$ cat src/rtl/noc_pkg.sv
// Shared definitions for the flit-tree merge blocks: flit geometry,
// the flit type and the two-state round-robin arbiter encoding.
package noc_pkg;

    localparam int FLIT_W   = 9;
    localparam int ADDR_MSB = 8;
    localparam int ADDR_LSB = 5;

    typedef logic [FLIT_W-1:0] flit_t;

    typedef enum logic {
        PRIO0 = 1'b0,
        PRIO1 = 1'b1
    } arb_state_t;

endpackage

$ cat src/rtl/noc_hold_slot.sv
// One-entry valid/ready holding buffer. A held flit leaves when the
// consumer pulses drain; a new flit may enter in that same cycle.
// Ports:
//   clk, rst_n          clock, async active-low reset
//   in_valid/in_data    upstream flit offer
//   in_ready            upstream may transfer (!full || drain)
//   drain               consumer takes the held flit this edge
//   full/data           registered occupancy flag and held flit
module noc_hold_slot
    import noc_pkg::*;
#(
    parameter int DW = FLIT_W
) (
    input  logic          clk,
    input  logic          rst_n,
    input  logic          in_valid,
    input  logic [DW-1:0] in_data,
    output logic          in_ready,
    input  logic          drain,
    output logic          full,
    output logic [DW-1:0] data
);

    logic          full_q;
    logic          full_d;
    logic [DW-1:0] data_q;
    logic [DW-1:0] data_d;

    // drain frees the slot early so a refill lands on the same edge
    assign in_ready = !full_q || drain;
    assign full     = full_q;
    assign data     = data_q;

    always_comb begin
        full_d = full_q;
        data_d = data_q;
        if (drain) begin
            full_d = 1'b0;
        end
        if (in_valid && in_ready) begin
            full_d = 1'b1;
            data_d = in_data;
        end
    end

    always_ff @(posedge clk or negedge rst_n) begin
        if (!rst_n) begin
            full_q <= 1'b0;
            data_q <= '0;
        end else begin
            full_q <= full_d;
            data_q <= data_d;
        end
    end

endmodule

$ cat src/rtl/merge2_arb.sv
// Two-to-one round-robin flit merge with a registered parent output.
// Ports:
//   clk, rst_n                    clock, async active-low reset
//   in0_valid/in0_data/in0_ready  child 0 channel
//   in1_valid/in1_data/in1_ready  child 1 channel
//   out_valid/out_data/out_src    registered parent flit and its source
//   out_ready                     parent accepts
//   stat_clr, stat_cnt0/1         per-child forward counters, present
//                                 only when MERGE_STATS_EN is defined
module merge2_arb
    import noc_pkg::*;
#(
    parameter int DW     = FLIT_W,
    parameter int ADDR_W = ADDR_MSB - ADDR_LSB + 1
`ifdef MERGE_STATS_EN
    ,
    parameter int CNT_W  = 16
`endif
) (
    input  logic          clk,
    input  logic          rst_n,
    input  logic          in0_valid,
    input  logic [DW-1:0] in0_data,
    output logic          in0_ready,
    input  logic          in1_valid,
    input  logic [DW-1:0] in1_data,
    output logic          in1_ready,
    output logic          out_valid,
    output logic [DW-1:0] out_data,
    output logic          out_src,
    input  logic          out_ready
`ifdef MERGE_STATS_EN
    ,
    input  logic             stat_clr,
    output logic [CNT_W-1:0] stat_cnt0,
    output logic [CNT_W-1:0] stat_cnt1
`endif
);

    localparam int PAY_W = DW - ADDR_W;

    logic          full0;
    logic          full1;
    logic [DW-1:0] data0;
    logic [DW-1:0] data1;
    logic          grant0;
    logic          grant1;
    logic          load;
    logic [DW-1:0] sel_data;

    arb_state_t    state_q;
    arb_state_t    state_d;
    logic          out_valid_q;
    logic          out_valid_d;
    logic [DW-1:0] out_data_q;
    logic [DW-1:0] out_data_d;
    logic          out_src_q;
    logic          out_src_d;

    noc_hold_slot #(
        .DW (DW)
    ) u_slot0 (
        .clk      (clk),
        .rst_n    (rst_n),
        .in_valid (in0_valid),
        .in_data  (in0_data),
        .in_ready (in0_ready),
        .drain    (grant0),
        .full     (full0),
        .data     (data0)
    );

    noc_hold_slot #(
        .DW (DW)
    ) u_slot1 (
        .clk      (clk),
        .rst_n    (rst_n),
        .in_valid (in1_valid),
        .in_data  (in1_data),
        .in_ready (in1_ready),
        .drain    (grant1),
        .full     (full1),
        .data     (data1)
    );

    // Grants use only registered state, so in_valid never reaches
    // out_valid within one cycle.
    always_comb begin
        grant0 = 1'b0;
        grant1 = 1'b0;
        load   = (full0 || full1) && (!out_valid_q || out_ready);
        if (load) begin
            if (full0 && full1) begin
                grant0 = (state_q == PRIO0);
                grant1 = (state_q == PRIO1);
            end else if (full0) begin
                grant0 = 1'b1;
            end else begin
                grant1 = 1'b1;
            end
        end
    end

    // Winner hands priority to the other child.
    always_comb begin
        state_d = state_q;
        if (grant0) begin
            state_d = PRIO1;
        end else if (grant1) begin
            state_d = PRIO0;
        end
    end

    assign sel_data = grant1 ? data1 : data0;

    always_comb begin
        out_valid_d = out_valid_q;
        out_data_d  = out_data_q;
        out_src_d   = out_src_q;
        if (load) begin
            out_valid_d = 1'b1;
            out_data_d  = {sel_data[DW-1:PAY_W], sel_data[PAY_W-1:0]};
            out_src_d   = grant1;
        end else if (out_valid_q && out_ready) begin
            out_valid_d = 1'b0;
        end
    end

    always_ff @(posedge clk or negedge rst_n) begin
        if (!rst_n) begin
            state_q     <= PRIO0;
            out_valid_q <= 1'b0;
            out_data_q  <= '0;
            out_src_q   <= 1'b0;
        end else begin
            state_q     <= state_d;
            out_valid_q <= out_valid_d;
            out_data_q  <= out_data_d;
            out_src_q   <= out_src_d;
        end
    end

    assign out_valid = out_valid_q;
    assign out_data  = out_data_q;
    assign out_src   = out_src_q;

`ifdef MERGE_STATS_EN
    logic [CNT_W-1:0] cnt0_q;
    logic [CNT_W-1:0] cnt0_d;
    logic [CNT_W-1:0] cnt1_q;
    logic [CNT_W-1:0] cnt1_d;

    // Clear wins over a same-cycle grant; counts stick at all-ones.
    always_comb begin
        cnt0_d = cnt0_q;
        cnt1_d = cnt1_q;
        if (stat_clr) begin
            cnt0_d = '0;
            cnt1_d = '0;
        end else begin
            if (grant0 && !(&cnt0_q)) begin
                cnt0_d = cnt0_q + 1'b1;
            end
            if (grant1 && !(&cnt1_q)) begin
                cnt1_d = cnt1_q + 1'b1;
            end
        end
    end

    always_ff @(posedge clk or negedge rst_n) begin
        if (!rst_n) begin
            cnt0_q <= '0;
            cnt1_q <= '0;
        end else begin
            cnt0_q <= cnt0_d;
            cnt1_q <= cnt1_d;
        end
    end

    assign stat_cnt0 = cnt0_q;
    assign stat_cnt1 = cnt1_q;
`endif

endmodule

$ cat config.mk
export PLATFORM = ihp-sg13g2
export DESIGN_NAME = merge2_arb
export DESIGN_NICKNAME = d
export VERILOG_FILES = /design/src/rtl/noc_pkg.sv /design/src/rtl/noc_hold_slot.sv /design/src/rtl/merge2_arb.sv
export SDC_FILE = /design/constraint.sdc
export NUM_CORES = 1
export LEC_CHECK = 0
export ABC_AREA = 0
export BUFFER_PORTS_ARGS = -buffer_cell sg13g2_buf_2
export CORE_UTILIZATION = 39
export DETAILED_ROUTE_END_ITERATION = 10
export HOLD_SLACK_MARGIN = 0.1
export SETUP_SLACK_MARGIN = 0.05
export SLEW_MARGIN = 10
export SYNTH_ARGS = -nofsm -noshare
export SYNTH_HDL_FRONTEND = slang
export SYNTH_SLANG_ARGS = --single-unit
$ cat constraint.sdc
create_clock -name clk -period 1.2 [get_ports clk]
set_clock_uncertainty 0.15 [all_clocks]
set_input_delay 0.06 -clock clk [delete_from_list [all_inputs] [get_ports clk]]
set_output_delay 0.06 -clock clk [all_outputs]
set_load 0.005 [all_outputs]
$ cat ihp-sg13g2_excerpts/config.mk
# From ihp-sg13g2/config.mk (excerpt)
# The design's config.mk overrides what is set with ?=.
export DONT_USE_CELLS += \
sg13g2_lgcp_1 \
sg13g2_sighold \
sg13g2_slgcp_1 \
sg13g2_dfrbp_2
export IO_PLACER_V ?= Metal2
export IO_PLACER_H ?= Metal3
export CORE_MARGIN ?= 17.5
export PLACE_DENSITY ?= 0.65
export MIN_ROUTING_LAYER    ?= Metal2
export MAX_ROUTING_LAYER    ?= Metal5
$ cat ihp-sg13g2_excerpts/tech.lef
# From ihp-sg13g2/lef/sg13g2_tech.lef (excerpt)
LAYER Metal2
  TYPE ROUTING ;
  DIRECTION VERTICAL ;
  PITCH 0.48 ;
  WIDTH 0.20 ;
END Metal2
LAYER Metal3
  TYPE ROUTING ;
  DIRECTION HORIZONTAL ;
  PITCH 0.42 ;
  WIDTH 0.20 ;
END Metal3
LAYER Metal4
  TYPE ROUTING ;
  DIRECTION VERTICAL ;
  PITCH 0.48 ;
  WIDTH 0.20 ;
END Metal4
LAYER Metal5
  TYPE ROUTING ;
  DIRECTION HORIZONTAL ;
  PITCH 0.42 ;
  WIDTH 0.20 ;
END Metal5
# From ihp-sg13g2/lef/sg13g2_stdcell.lef (excerpt)
SITE CoreSite
  CLASS CORE ;
  SIZE 0.48 BY 3.78 ;
END CoreSite
$ cat ihp-sg13g2_excerpts/setRC.tcl
# From ihp-sg13g2/setRC.tcl (excerpt)
# Resistance in kohm and capacitance in pF, per um of wire. Final timing uses extracted values instead.
set_layer_rc -layer Metal2 -resistance 2.53519E-03 -capacitance 1.69121E-04
set_layer_rc -layer Metal3 -resistance 1.54329E-03 -capacitance 1.82832E-04
set_layer_rc -layer Metal4 -resistance 6.31424E-04 -capacitance 1.66454E-04
set_layer_rc -layer Metal5 -resistance 6.84051E-04 -capacitance 8.57431E-05
set_wire_rc -signal -resistance 2.07259E-03 -capacitance 1.73072E-04
set_wire_rc -clock -resistance 2.48603E-03 -capacitance 1.44812E-04
$ cat ihp-sg13g2_excerpts/cells.lib
/* An excerpt, not the whole library; the values are those that the flow read. It holds, for a
   selection of cell families, the type with the most instances after synthesis of the first run. It
   also covers part of the worst setup path after layout of the first run. Some of that path's arcs
   have their delay table, in full. Where several tables fit an arc's edges, the slowest sets its
   delay; tables that set no delay on this path are left out. Everything else is left out. */
/* ihp-sg13g2/lib/sg13g2_stdcell_typ_1p20V_25C.lib */
library (sg13g2_stdcell_typ_1p20V_25C) {
  delay_model : table_lookup;
  capacitive_load_unit (1,pf);
  leakage_power_unit : "1pW";
  time_unit : "1ns";
  voltage_unit : "1V";
  nom_temperature : 25;
  nom_voltage : 1.2;
  operating_conditions (sg13g2_stdcell_typ_1p20V_25C) {
    process : 1;
    temperature : 25;
    voltage : 1.2;
  }
  lu_table_template (TIMING_DELAY_7x7ds1) {
    variable_1 : input_net_transition;
    variable_2 : total_output_net_capacitance;
  }
  cell (sg13g2_buf_8) {
    area : 23.5872;
    cell_leakage_power : 692.69;
    pin (X) {
      direction : "output";
      function : "A";
      max_capacitance : 2.4;
    }
    pin (A) {
      direction : "input";
      capacitance : 0.00856578;
      rise_capacitance : 0.00870885;
      fall_capacitance : 0.00842272;
    }
  }
  cell (sg13g2_dfrbpq_1) {
    area : 48.9888;
    cell_leakage_power : 510.516;
    pin (Q) {
      direction : "output";
      function : "IQ";
      max_capacitance : 0.3;
    }
    pin (CLK) {
      direction : "input";
      capacitance : 0.00276968;
      rise_capacitance : 0.00296935;
      fall_capacitance : 0.00253673;
    }
    pin (D) {
      direction : "input";
      capacitance : 0.00141962;
      rise_capacitance : 0.00140953;
      fall_capacitance : 0.00142972;
    }
    pin (RESET_B) {
      direction : "input";
      capacitance : 0.00508666;
      rise_capacitance : 0.00509659;
      fall_capacitance : 0.00507838;
    }
    ff (IQ,IQN) {
      clear : "RESET_B'";
      clocked_on : "CLK";
      next_state : "D";
    }
  }
  cell (sg13g2_dlygate4sd3_1) {
    area : 16.3296;
    pin (X) {
      direction : "output";
      function : "A";
      max_capacitance : 0.3;
      timing () {
        related_pin : "A";
        timing_sense : positive_unate;
        timing_type : combinational;
        cell_fall (TIMING_DELAY_7x7ds1) {
          index_1 ("0.0186, 0.0966, 0.174, 0.3294, 0.6408, 1.263, 2.5074");
          index_2 ("0.001, 0.0234, 0.039, 0.0648, 0.108, 0.18, 0.3");
          values ( \
            "0.35893, 0.437052, 0.476526, 0.536837, 0.634141, 0.794506, 1.061", \
            "0.402075, 0.480173, 0.51913, 0.579847, 0.677245, 0.837373, 1.10383", \
            "0.438218, 0.516379, 0.555918, 0.616099, 0.71346, 0.873871, 1.14025", \
            "0.499116, 0.577275, 0.61644, 0.677031, 0.774362, 0.93469, 1.20117", \
            "0.593103, 0.671387, 0.710501, 0.770994, 0.868489, 1.02876, 1.29527", \
            "0.727564, 0.805561, 0.84478, 0.905353, 1.00285, 1.16316, 1.42966", \
            "0.90967, 0.988401, 1.02775, 1.08858, 1.18601, 1.34632, 1.61288" \
          );
        }
      }
    }
    pin (A) {
      direction : "input";
      capacitance : 0.00150175;
      rise_capacitance : 0.00148316;
      fall_capacitance : 0.00152035;
    }
  }
  cell (sg13g2_mux2_1) {
    area : 18.144;
    cell_leakage_power : 246.339;
    pin (X) {
      direction : "output";
      function : "(!S*A0)+(S*A1)";
      max_capacitance : 0.3;
      timing () {
        related_pin : "S";
        timing_sense : negative_unate;
        timing_type : combinational;
        when : "(A0 * !A1)";
        cell_fall (TIMING_DELAY_7x7ds1) {
          index_1 ("0.0186, 0.0966, 0.174, 0.3294, 0.6408, 1.263, 2.5074");
          index_2 ("0.001, 0.0234, 0.039, 0.0648, 0.108, 0.18, 0.3");
          values ( \
            "0.138607, 0.204684, 0.240811, 0.299048, 0.395457, 0.555442, 0.821987", \
            "0.171992, 0.237997, 0.274246, 0.332492, 0.428918, 0.58914, 0.855724", \
            "0.193266, 0.259153, 0.295551, 0.353757, 0.450214, 0.610351, 0.876965", \
            "0.223782, 0.289763, 0.326061, 0.384371, 0.480781, 0.640974, 0.90745", \
            "0.268417, 0.334422, 0.370815, 0.429111, 0.525507, 0.685743, 0.952196", \
            "0.330238, 0.396961, 0.433315, 0.491585, 0.588106, 0.748273, 1.01484", \
            "0.412935, 0.481315, 0.517845, 0.576458, 0.672935, 0.833431, 1.0999" \
          );
        }
      }
    }
    pin (A0) {
      direction : "input";
      capacitance : 0.00278055;
      rise_capacitance : 0.00282301;
      fall_capacitance : 0.00273808;
    }
    pin (A1) {
      direction : "input";
      capacitance : 0.00288461;
      rise_capacitance : 0.0029269;
      fall_capacitance : 0.00284232;
    }
    pin (S) {
      direction : "input";
      capacitance : 0.00505031;
      rise_capacitance : 0.00509659;
      fall_capacitance : 0.00500403;
    }
  }
  cell (sg13g2_nand2_2) {
    area : 10.8864;
    pin (Y) {
      direction : "output";
      function : "!(A*B)";
      max_capacitance : 0.6;
      timing () {
        related_pin : "B";
        timing_sense : negative_unate;
        timing_type : combinational;
        cell_rise (TIMING_DELAY_7x7ds1) {
          index_1 ("0.0186, 0.0966, 0.174, 0.3294, 0.6408, 1.263, 2.5074");
          index_2 ("0.001, 0.0468, 0.078, 0.1296, 0.216, 0.36, 0.6");
          values ( \
            "0.0246127, 0.0903247, 0.133784, 0.205462, 0.325464, 0.525477, 0.858124", \
            "0.0487727, 0.133504, 0.17829, 0.250165, 0.370137, 0.570481, 0.902809", \
            "0.0611994, 0.168046, 0.21761, 0.292105, 0.412426, 0.612261, 0.945095", \
            "0.0776601, 0.22231, 0.28416, 0.370306, 0.49817, 0.700453, 1.03333", \
            "0.0970966, 0.301209, 0.384331, 0.496352, 0.649772, 0.871069, 1.21215", \
            "0.117837, 0.402762, 0.52099, 0.672913, 0.87744, 1.15228, 1.53852", \
            "0.135257, 0.528177, 0.697817, 0.918504, 1.20165, 1.57283, 2.06489" \
          );
        }
      }
    }
    pin (A) {
      direction : "input";
      capacitance : 0.00559162;
      rise_capacitance : 0.00568422;
      fall_capacitance : 0.00549903;
    }
    pin (B) {
      direction : "input";
      capacitance : 0.00571313;
      rise_capacitance : 0.00595231;
      fall_capacitance : 0.00547395;
    }
  }
  cell (sg13g2_nand2b_1) {
    area : 9.072;
    cell_leakage_power : 128.618;
    pin (Y) {
      direction : "output";
      function : "!(!A_N*B)";
      max_capacitance : 0.3;
    }
    pin (A_N) {
      direction : "input";
      capacitance : 0.00224218;
      rise_capacitance : 0.0022721;
      fall_capacitance : 0.00221226;
    }
    pin (B) {
      direction : "input";
      capacitance : 0.00302537;
      rise_capacitance : 0.00314371;
      fall_capacitance : 0.00290704;
    }
  }
}
Use of the excerpt's cells after synthesis of the first run
{"lib_cell": "mux2_1", "count": 37, "total_area_um2": 671.3}
{"lib_cell": "dfrbpq_1", "count": 32, "total_area_um2": 1567.6}
{"lib_cell": "nand2b_1", "count": 4, "total_area_um2": 36.3}
{"lib_cell": "buf_8", "count": 2, "total_area_um2": 47.2}
{"lib_cell": "nand2_2", "count": 2, "total_area_um2": 21.8}
{"lib_cell": "types not in the excerpt (9)", "count": 12, "total_area_um2": 114.3}
{"lib_cell": "total", "count": 89, "total_area_um2": 2458.5}

Worst setup path after layout of the first run, arc by arc
With extracted wires. A load is pins plus wire; the timer also models wire resistance, so a delay can differ from the table's value at that load.
{"block": "layout_path_start", "kind": "input to register", "port_arrival_ns": 0.0600}
{"lib_cell": "dlygate4sd3_1", "arc": "A->X", "edge_in_out": "fall->fall", "input_wire_delay_ns": 0.0000, "input_transition_ns": 0.0000, "fanout": 1, "load_pF": 0.0035, "cell_delay_ns": 0.3574, "t_out_ns": 0.4174}
{"lib_cell": "buf_2", "arc": "A->X", "edge_in_out": "fall->fall", "input_wire_delay_ns": 0.0000, "input_transition_ns": 0.0383, "fanout": 2, "load_pF": 0.0104, "cell_delay_ns": 0.0828, "t_out_ns": 0.5002}
{"lib_cell": "nor2b_2", "arc": "A->Y", "edge_in_out": "fall->rise", "input_wire_delay_ns": 0.0001, "input_transition_ns": 0.0289, "fanout": 3, "load_pF": 0.0137, "cell_delay_ns": 0.0716, "t_out_ns": 0.5720}
{"lib_cell": "o21ai_1", "arc": "A2->Y", "edge_in_out": "rise->fall", "input_wire_delay_ns": 0.0001, "input_transition_ns": 0.0726, "fanout": 3, "load_pF": 0.0134, "cell_delay_ns": 0.1119, "t_out_ns": 0.6840}
{"lib_cell": "nand2_2", "arc": "B->Y", "edge_in_out": "fall->rise", "input_wire_delay_ns": 0.0001, "input_transition_ns": 0.0954, "fanout": 2, "load_pF": 0.0092, "cell_delay_ns": 0.0636, "t_out_ns": 0.7477}
{"lib_cell": "buf_2", "arc": "A->X", "edge_in_out": "rise->rise", "input_wire_delay_ns": 0.0001, "input_transition_ns": 0.0453, "fanout": 5, "load_pF": 0.0419, "cell_delay_ns": 0.1311, "t_out_ns": 0.8789}
{"lib_cell": "mux2_1", "arc": "S->X", "edge_in_out": "rise->fall", "input_wire_delay_ns": 0.0006, "input_transition_ns": 0.0942, "fanout": 1, "load_pF": 0.0039, "cell_delay_ns": 0.1795, "t_out_ns": 1.0591}
{"block": "layout_capture", "arrival_ns": 1.0591, "required_ns": 1.1510, "slack_ns": 0.0919}

==> flow_summary.json, run 1 <==
{
  "outcome": "finished clean",
  "drv_cap": 0,
  "syn_area_um2": 2459,
  "worst_pin_slew_ns": 0.2375,
  "via_per_inst": 5.518,
  "core_um2": 5951,
  "cp_top_family": "buffers and inverters",
  "crit_top_cell": "buf_2",
  "ys_ff_latch": 32,
  "place_inst": 133,
  "cts_buffers": 9,
  "crit_path_start_kind": "primary input",
  "relSlewSlack_pct": 90.53,
  "grt_max_degree": 9,
  "crit_path_top_delay_cell": "dlygate4sd3_1",
  "final_cells": 166,
  "crit_type": "primary input to flop",
  "crit_path_end_kind": "flop",
  "crit_buf_inv": 3,
  "dieArea_um2": 13090,
  "clk_pin_slew_ns": 0.04,
  "critPathRequiredTime_ns": 1.15,
  "crit_arrival_ns": 1.06,
  "synth_area_per_cell_um2": 27.62,
  "ios": 36,
  "drv_fanout": 0,
  "period_minus_slack_ns": 1.108,
  "hold_class": "flop to flop",
  "clock_latency_ns": 0.22,
  "tapCellCount": 0,
  "n_fill_cell": 320,
  "setup-tns-final_ns": 0,
  "place_congestion": 0.5236,
  "wirelength_um": 4341,
  "ys_seq_area_share_pct": 63.76,
  "post_drt_wl_per_cell_um": 26.15,
  "power_mw": 3.537,
  "dpl-instance-area_um2": 2803,
  "area_growth_syn_to_layout_pct": 34.91,
  "h-tree-depth": 3,
  "crit_path_max_incr_delay_ns": 0.36,
  "p_leak_nw": 191.0,
  "rows": 20,
  "grt_pass1_vias": 1072,
  "synth_cell_types": 14,
  "antenna_cells": 0,
  "nets": 191,
  "power_density_nw_per_um2": 1066,
  "syn_nets": 112,
  "dp_hpwl_um": 3301,
  "drc": 0,
  "dr.pass1.iters": 4,
  "period_share_pct": 92.34,
  "design_area_um2": 3317,
  "drive_gt1_share_pct": 33.13,
  "vias": 916,
  "initial_core_util_pct": 41.31,
  "fmax_ghz": 0.9025,
  "drtAntennaViolNets": 0,
  "cts_buffer_depth": 2,
  "yosysWarnings": 1,
  "vdd_ir_drop_max_mv": 5.888,
  "hold_viol": 0,
  "syn-instance-count": 89,
  "slew_viol_final": 0,
  "die_x_um": 114.4,
  "setup_viol": 0,
  "die_y_um": 114.4,
  "path_cells": "dlygate4sd3_1, buf_2, nor2b_2, o21ai_1, nand2_2, buf_2, mux2_1",
  "grtUsageTotal_pct": 5.108,
  "cts_tree": "done",
  "grt_pass1_wl_um": 6890,
  "cts_root_buffer": "buf_4",
  "ff2ff_setup_slack_ns": 0.10,
  "cp_max_fo": 5,
  "antenna_found_initial": 0,
  "io_buffers": 35,
  "cts_num_sinks": 32,
  "drt_iter0_drc": 24,
  "grt-ovfl-total": 0,
  "rsz0062_at_grt": "true"
}
## power by group
group / internal [mW] / total, mW / switching, mW
combinational: 0.578 / 0.844 / 0.266
clock: 0.273 / 0.507 / 0.234
sequential: 2.03 / 2.19 / 0.157
## metrics by stage
step,setup WS [ns],hold WS (ns),util [%]
2_1_floorplan,0.1897,0.006751,-
3_3_place_gp,0.07824,0.09181,47.10
3_5_place_dp,0.05595,0.08407,47.10
4_1_cts,0.05521,0.04480,55.37
5_1_grt,0.02671,0.1820,55.73
6_report,0.09194,0.1520,55.73
## what timing repair did
item | 4_1_cts | 5_1_grt
setup buffers | 0 | 2
resized for setup | 1 | 4
pin swaps | 0 | 2
setup endpoints to repair | 4 | 22
hold buffers | 22 | 1
endpoints found under the hold margin | 34 | 3
## synthesized netlist by cell type
master	n	share of area, %
nand2_2	2	0.89
nor2b_2	1	0.52
dfrbpq_1	32	64
nor2b_1	1	0.37
nand2b_1	4	1.5
buf_2	1	0.37
and2_2	1	0.44
nor2_1	2	0.59
a21oi_1	2	0.74
buf_4	1	0.59
buf_8	2	1.9
o21ai_1	2	0.74
mux2_1	37	27
nand2_1	1	0.30
## worst register-to-register path, stage by stage (launching register included)
cell	delay [ns]
dfrbpq_1	0.19
and2_2	0.10
o21ai_1	0.16
nand2_2	0.09
buf_2	0.13
mux2_1	0.15
## worst paths after layout
path                         startpoint         endpoint  cells past startpoint
hold / removal                  state_q          state_q                      2
hold reg to reg                 state_q          state_q                      2
max in group asynchronous         rst_n  u_slot1.data[2]                      3
setup / recovery              out_ready  u_slot0.data[1]                      7
min in group asynchronous         rst_n  u_slot1.data[7]                      2
setup reg to reg           u_slot1.full  u_slot0.data[1]                      5
## registers in the layout, indices dropped and copies added, names as in the netlist
register,flops
u_slot0.full,1
out_valid,1
out_src,1
u_slot0.data,9
u_slot1.full,1
u_slot1.data,9
state_q,1
out_data,9
## cells in the final DEF (no fill, tap or decap)
cell | netlist | routed
buf_2 | 1 | 42
mux2_1 | 37 | 37
dfrbpq_1 | 32 | 32
dlygate4sd3_1 | 0 | 22
buf_4 | 1 | 9
buf_1 | 0 | 8
nand2b_1 | 4 | 4
o21ai_1 | 2 | 2
nand2_2 | 2 | 2
a21oi_1 | 2 | 2
nor2_1 | 2 | 2
nor2b_2 | 1 | 1
nor2b_1 | 1 | 1
and2_2 | 1 | 1
nand2_1 | 1 | 1
## cells by family after synthesis
logic type             after synthesis  share of synthesized area (%)
AND/OR/NAND/NOR                     12                          4.576
AO/OA/AOI/OAI                        4                          1.476
flip-flops                          32                          63.76
multiplexers                        37                          27.31
buffers and inverters                4                          2.878
## layout make-up
class	instances	area [µm²]	share of cell area, %
clock buffer	9	130.6	3.939
sequential	32	1568	47.26
timing repair buffer	72	798.3	24.07
multi-input combinational	53	820.1	24.73
## metal layers
| layer | vias to the layer above | GRT usage (%) | wire length (µm) |
|---|---|---|---|
| Metal1 | 496 | - | - |
| Metal2 | 412 | 12.30 | 2236 |
| Metal3 | 8 | 8.554 | 2089 |
| Metal4 | 0 | 0 | 14 |
| Metal5 | - | 0 | 0 |
Note: power is estimated with default switching activity, not from simulation.
==> run 2, diff against run 1 <==
--- a/config.mk
+++ b/config.mk
@@ -7,11 +7,13 @@
 export LEC_CHECK = 0
 export ABC_AREA = 0
 export BUFFER_PORTS_ARGS = -buffer_cell sg13g2_buf_2
-export CORE_UTILIZATION = 39
+export CORE_UTILIZATION = 52
 export DETAILED_ROUTE_END_ITERATION = 10
 export HOLD_SLACK_MARGIN = 0.1
+export PLACE_DENSITY = 0.8
 export SETUP_SLACK_MARGIN = 0.05
 export SLEW_MARGIN = 10
 export SYNTH_ARGS = -nofsm -noshare
 export SYNTH_HDL_FRONTEND = slang
 export SYNTH_SLANG_ARGS = --single-unit
+export TNS_END_PERCENT = 10
==> run 2 against run 1 <==
Cell count increased by 1.2%. Via count shrank 1.2%. Combinational power grew 3.0%. First-iteration DRC count decreased by 17%. Critical endpoint is now u_slot1.data[5]. Largest power group unchanged.
==> flow_summary.json, run 2 (synthesis gave the netlist of run 1 again) <==
{
  "initial_core_util_pct": 56.13,
  "fin_hold_ws_ns": 0.04331,
  "critPathRequiredTime_ns": 1.17,
  "crit_path_start_kind": "flop",
  "cp_max_fo": 5,
  "crit_path_max_incr_delay_ns": 0.23,
  "antenna_found_initial": 0,
  "crit_path_top_delay_cell": "dfrbpq_1",
  "cts_num_sinks": 32,
  "vias": 905,
  "setup_viol": 0,
  "seq_area_um2": 1571,
  "layout_common_cells": "buf_2 (50), mux2_1 (37), dfrbpq_1 (30), dlygate4sd3_1 (22), buf_1 (10)",
  "multi_input_area_um2": 820.1,
  "clk_pin_slew_ns": 0.05,
  "cts_root_buffer": "buf_2",
  "drt_iter0_drc": 20,
  "io_buffers": 35,
  "period_share_pct": 91.80,
  "hold_class": "primary input to flop",
  "grt_pass1_wl_um": 6552,
  "pre_cts_ws_ns": 0.05183,
  "mostFrequentLayoutCell": "buf_2",
  "crit_buf_inv": 1,
  "period_minus_slack_ns": 1.102,
  "relSlewSlack_pct": 90.95,
  "dp_hpwl_um": 3157,
  "wl_metal4_um": 38,
  "cts_tree": "done",
  "via_per_inst": 5.387,
  "hold_viol": 0,
  "crit_path_end_kind": "flop",
  "wl_metal2_um": 2247,
  "n_fill_cell": 157,
  "cts_buffer_depth": 2,
  "area_growth_syn_to_layout_pct": 33.87,
  "setup-tns-final_ns": 0,
  "core_um2": 4380,
  "antenna_cells": 0,
  "fmax_ghz": 0.9078,
  "rows": 17,
  "ios": 36,
  "drv_cap": 0,
  "cp_top_family": "flip-flops",
  "cts_buffers": 9,
  "place_congestion": 0.4917,
  "h-tree-depth": 3,
  "slew_viol_final": 0,
  "clock_latency_ns": 0.23,
  "drc": 0,
  "grtUsageTotal_pct": 5.819,
  "crit_type": "flop to flop",
  "worst_slack_ns": 0.09840,
  "drtAntennaViolNets": 0,
  "drv_fanout": 0,
  "grt-ovfl-total": 0,
  "tapCellCount": 0,
  "vdd_ir_drop_max_mv": 3.372,
  "post_drt_wl_per_cell_um": 24.86,
  "crit_arrival_ns": 1.07,
  "wirelength_um": 4176,
  "power_mw": 3.411,
  "dpl-instance-area_um2": 2800,
  "dr.pass1.iters": 4,
  "dr.max_layer_used": "Metal5",
  "worst_pin_slew_ns": 0.2270,
  "die_x_um": 103.8,
  "drive_gt1_share_pct": 33.93,
  "die_y_um": 103.8,
  "design_area_um2": 3291,
  "rsz0062_at_grt": "true",
  "grt_pass1_vias": 1060,
  "p_leak_nw": 100.2,
  "postCtsHoldBufs": 22,
  "dieArea_um2": 10770,
  "dr_wl_metal3_um": 1887,
  "outcome": "finished clean",
  "grt_max_degree": 9,
  "nets": 193,
  "power_density_nw_per_um2": 1036,
  "path_cells": "nor2b_1, o21ai_1, nand2_2, buf_2, mux2_1"
}
-- run 2: area by class of cell --
| type | instances | share of cell area, % |
|---|---|---|
| sequential | 32 | 47.74 |
| multi-input combinational | 53 | 24.92 |
| timing repair buffer | 74 | 24.86 |
| clock buffer | 9 | 2.481 |
-- run 2: worst paths after layout --
check,startpoint,end,slack (ns),cells past startpoint
hold / removal,out_ready,u_slot1.full,0.04,4
min in group asynchronous,rst_n,out_data[7],0.27,2
hold reg to reg,out_data[4],out_data[4],0.17,1
setup / recovery,u_slot0.full,u_slot1.data[5],0.1,5
max in group asynchronous,rst_n,u_slot0.data[6],0.32,3
setup reg to reg,u_slot0.full,u_slot1.data[5],0.1,5
-- run 2: tightest hold or removal path: cells and delay by family --
family,cells,cell delay (ns)
buffers and inverters,1,0.06
AND/OR/NAND/NOR,2,0.10
AO/OA/AOI/OAI,1,0.17
-- run 2: power breakdown --
group	internal [mW]	switching, mW
clock network	0.146	0.222
logic	0.590	0.279
registers	2.03	0.147
total	2.76	0.648
-- run 2: layer usage --
layer / GRT usage [%] / vias up
Metal5: 0 / -
Metal4: 0 / 2
Metal3: 9.195 / 14
Metal2: 14.80 / 393
Metal1: - / 496
-- run 2: timing repair --
| item | 4_1_cts | 5_1_grt |
|---|---|---|
| pin swaps | 0 | 1 |
| gates resized for setup | 2 | 7 |
| endpoints found under the setup margin | 21 | 26 |
| setup buffers | 0 | 4 |
| endpoints found under the hold margin | 32 | 1 |
-- run 2: metrics by stage --
step	std cells	util [%]
after floorplan	89	-
after global placement	133	63.92
after detailed placement	133	63.92
after CTS	164	74.07
after global routing	168	75.15
final	168	75.15
==> run 3, diff against run 2 <==
--- a/config.mk
+++ b/config.mk
@@ -7,13 +7,15 @@
 export LEC_CHECK = 0
 export ABC_AREA = 0
 export BUFFER_PORTS_ARGS = -buffer_cell sg13g2_buf_2
-export CORE_UTILIZATION = 52
+export CORE_UTILIZATION = 53
 export DETAILED_ROUTE_END_ITERATION = 10
 export HOLD_SLACK_MARGIN = 0.1
 export PLACE_DENSITY = 0.8
 export SETUP_SLACK_MARGIN = 0.05
+export SKIP_LAST_GASP = 1
 export SLEW_MARGIN = 10
 export SYNTH_ARGS = -nofsm -noshare
 export SYNTH_HDL_FRONTEND = slang
+export SYNTH_HIERARCHICAL = 1
 export SYNTH_SLANG_ARGS = --single-unit
 export TNS_END_PERCENT = 10
==> run 3 against run 2 <==
Synthesized cell count grew 37%. Cell count grew 29%. Total power grew 17%. Routed wire length grew 15%. Register-to-register slack lost 0.05 ns. Largest cell class unchanged. Design area grew 12%. Clock-buffer cell count grew 7.
==> flow_summary.json, run 3 <==
{
  "synth_flop_cell": "dfrbpq_1",
  "outcome": "finished clean",
  "place_congestion": 0.4895,
  "cp_top_family": "simple AND/OR/NAND/NOR gates",
  "wl_metal2_um": 2649,
  "slew_viol_final": 0,
  "crit_type": "flop to flop",
  "dpl-instance-area_um2": 3061,
  "cts_buffers": 9,
  "initial_core_util_pct": 56.05,
  "multi_input_area_um2": 932.6,
  "mostFrequentLayoutCell": "buf_2",
  "crit_top_cell": "nand2_2",
  "crit_path_max_incr_delay_ns": 0.21,
  "seq_area_um2": 1573,
  "hold_viol": 0,
  "switching_share_pct": 22.27,
  "dr_wl_metal3_um": 2087,
  "cts_tree": "done",
  "rsz0062_at_grt": "true",
  "cts_num_sinks": 32,
  "syn_nets": 145,
  "ys_seq_area_share_pct": 58.27,
  "fin_util_pct": 76.64,
  "critPathRequiredTime_ns": 1.15,
  "path_cells": "or2_1, nand2_2, nor2b_1, nand2b_2, nand2_2, buf_8, mux2_1",
  "drt_iter0_drc": 109,
  "relSlewSlack_pct": 91.45,
  "cts_buffer_depth": 2,
  "pwr-share-seq_pct": 57.1,
  "grtUsageTotal_pct": 6.630,
  "worst_pin_slew_ns": 0.2145,
  "crit_buf_inv": 1,
  "wirelength_um": 4818,
  "dr.pass1.iters": 4,
  "period_share_pct": 95.77,
  "syn_area_um2": 2691,
  "synth_compound_area_share_pct": 12.19,
  "rows": 18,
  "fin_hold_ws_ns": 0.1103,
  "grt-ovfl-total": 0,
  "layout_common_cells": "buf_2 (38), buf_1 (29), dfrbpq_1 (29), dlygate4sd3_1 (23), mux2_1 (19)",
  "reg2reg_to": "u_slot1/data[6]",
  "die_x_um": 106.3,
  "nets": 235,
  "antenna_cells": 0,
  "grt_pass1_vias": 1301,
  "drtAntennaViolNets": 0,
  "grt_pass1_wl_um": 7898,
  "ys_ff_latch": 32,
  "vdd_ir_drop_max_mv": 6.815,
  "area_growth_syn_to_layout_pct": 36.75,
  "p_leak_nw": 103.6,
  "syn-instance-count": 122,
  "synthSimpleGateAreaFrac_pct": 9.374,
  "synth.most_common_cell": "dfrbpq_1",
  "synth_xor_area_share_pct": 0,
  "setup-tns-final_ns": 0,
  "grt_use_metal3_pct": 9.957,
  "synthTopCellsByArea": "dfrbpq_1 (58%), mux2_1 (13%), a221oi_1 (4.9%), buf_8 (4.4%), a22oi_1 (3.6%)",
  "worst_slack_ns": 0.05075,
  "pre_cts_ws_ns": 0.03506,
  "dp_hpwl_um": 3622,
  "synth_top_area_share_pct": 58.27,
  "cp_max_fo": 8,
  "yosysWarnings": 5,
  "post_drt_wl_per_cell_um": 22.20,
  "power_density_nw_per_um2": 1088,
  "cts_root_buffer": "buf_4",
  "synth.top_cells.by_count": "dfrbpq_1 (32), mux2_1 (19), inv_1 (10)",
  "clock_latency_ns": 0.22,
  "power_switching_mw": 0.8912,
  "synth_area_per_cell_um2": 22.06,
  "power_mw": 4.002,
  "final_cells": 217,
  "grt_max_degree": 9,
  "worstReg2RegStart": "u_slot1/full",
  "io_buffers": 35,
  "clkPwrFrac_pct": 14.7,
  "drc": 0,
  "use_metal4_pct": 0,
  "hold_depth": 5,
  "yosysTopAreaCell": "dfrbpq_1",
  "crit_path_top_delay_cell": "dfrbpq_2",
  "min_from": "out_ready",
  "hold_end": "out_data[3]",
  "antenna_found_initial": 0,
  "crit_path_start_kind": "flop",
  "place_inst": 171,
  "clk_pin_slew_ns": 0.04,
  "die_y_um": 106.3,
  "hold_class": "primary input to flop",
  "ios": 36,
  "wl_metal4_um": 82,
  "setup_viol": 0,
  "grt.busiest_layer": "Metal2",
  "crit_path_end_kind": "flop",
  "n_fill_cell": 190,
  "core_um2": 4801,
  "muxShareOfSynthArea_pct": 12.81,
  "period_minus_slack_ns": 1.149,
  "synth_comb_area_leader": "multiplexers",
  "dieArea_um2": 11290,
  "crit_arrival_ns": 1.10,
  "synth_cell_types": 20,
  "fmax_ghz": 0.8701,
  "drv_cap": 0,
  "via_per_inst": 5.562,
  "internal_power_mw": 3.110,
  "design_area_um2": 3680,
  "drive_gt1_share_pct": 29.49,
  "tapCellCount": 0,
  "r2r_cells": 7,
  "use_metal2_pct": 17.48,
  "ff2ff_setup_slack_ns": 0.05,
  "h-tree-depth": 3,
  "drv_fanout": 0,
  "vias": 1207,
  "p_comb_share_pct": 28.2
}
-- run 3: cell count changes in the layout (fill, tap and decap cells not counted), moves of 3 or more --
cell,before,now
o21ai_1,2,9
nand2b_2,0,3
a22oi_1,0,9
buf_1,10,29
a221oi_1,0,9
buf_4,1,9
inv_1,0,10
nand2_2,2,5
and2_1,0,9
buf_2,50,38
mux2_1,37,19
-- run 3: power groups by stage --
stage	logic (mW)	registers, mW	clock network, mW
final	1.13	2.29	0.587
after global routing	1.25	2.33	0.652
after CTS	1.08	2.29	0.598
after detailed placement	1.03	2.30	0
after global placement	0.999	2.29	0
after floorplan	0.723	2.26	0
-- run 3: worst min-delay path, delay by kind of cell --
kind	cells	cell delay, ns
AND/OR/NAND/NOR	1	0.03
buffers and inverters	2	0.19
AO/OA/AOI/OAI	2	0.16
-- run 3: cell type report --
type                            instances  area share, %
Multi-Input combinational cell         73          25.35
Timing Repair Buffer                   85          25.20
Inverter                               11          1.775
Sequential cell                        32          42.75
Clock buffer                           16          4.931
-- run 3: worst max path at each step --
stage	from	to	slack, ns	cells after the start
after global placement	u_slot1/full	u_slot0/data[2]	0.07	8
after CTS	u_slot1/full	u_slot1/data[6]	0.06	7
after global routing	u_slot1/full	u_slot1/data[6]	0.0009	7
after detailed placement	u_slot1/full	u_slot0/data[2]	0.04	8
final	u_slot1/full	u_slot1/data[6]	0.05	7
after floorplan	u_slot0/full	u_slot1/data[0]	0.05	8
-- run 3: cell families after synthesis --
logic type / after synthesis
multiplexers: 19
AO/OA/AOI/OAI: 29
buffers and inverters: 17
AND/OR/NAND/NOR: 25
flip-flops: 32
-- run 3: repair_timing --
action / CTS / global route
endpoints found under the hold margin: 28 / 0
pin swaps: 0 / 6
setup buffers: 0 / 7
gates cloned: 0 / 0
endpoints found under the setup margin: 16 / 28
resized for setup: 2 / 3
hold buffers: 23 / 0
-- run 3: routing by layer --
| metal | share of wire [%] | vias to the layer above |
|---|---|---|
| Metal1 | - | 647 |
| Metal2 | 55 | 533 |
| Metal3 | 43 | 27 |
| Metal4 | 1.7 | 0 |
| Metal5 | 0 | - |
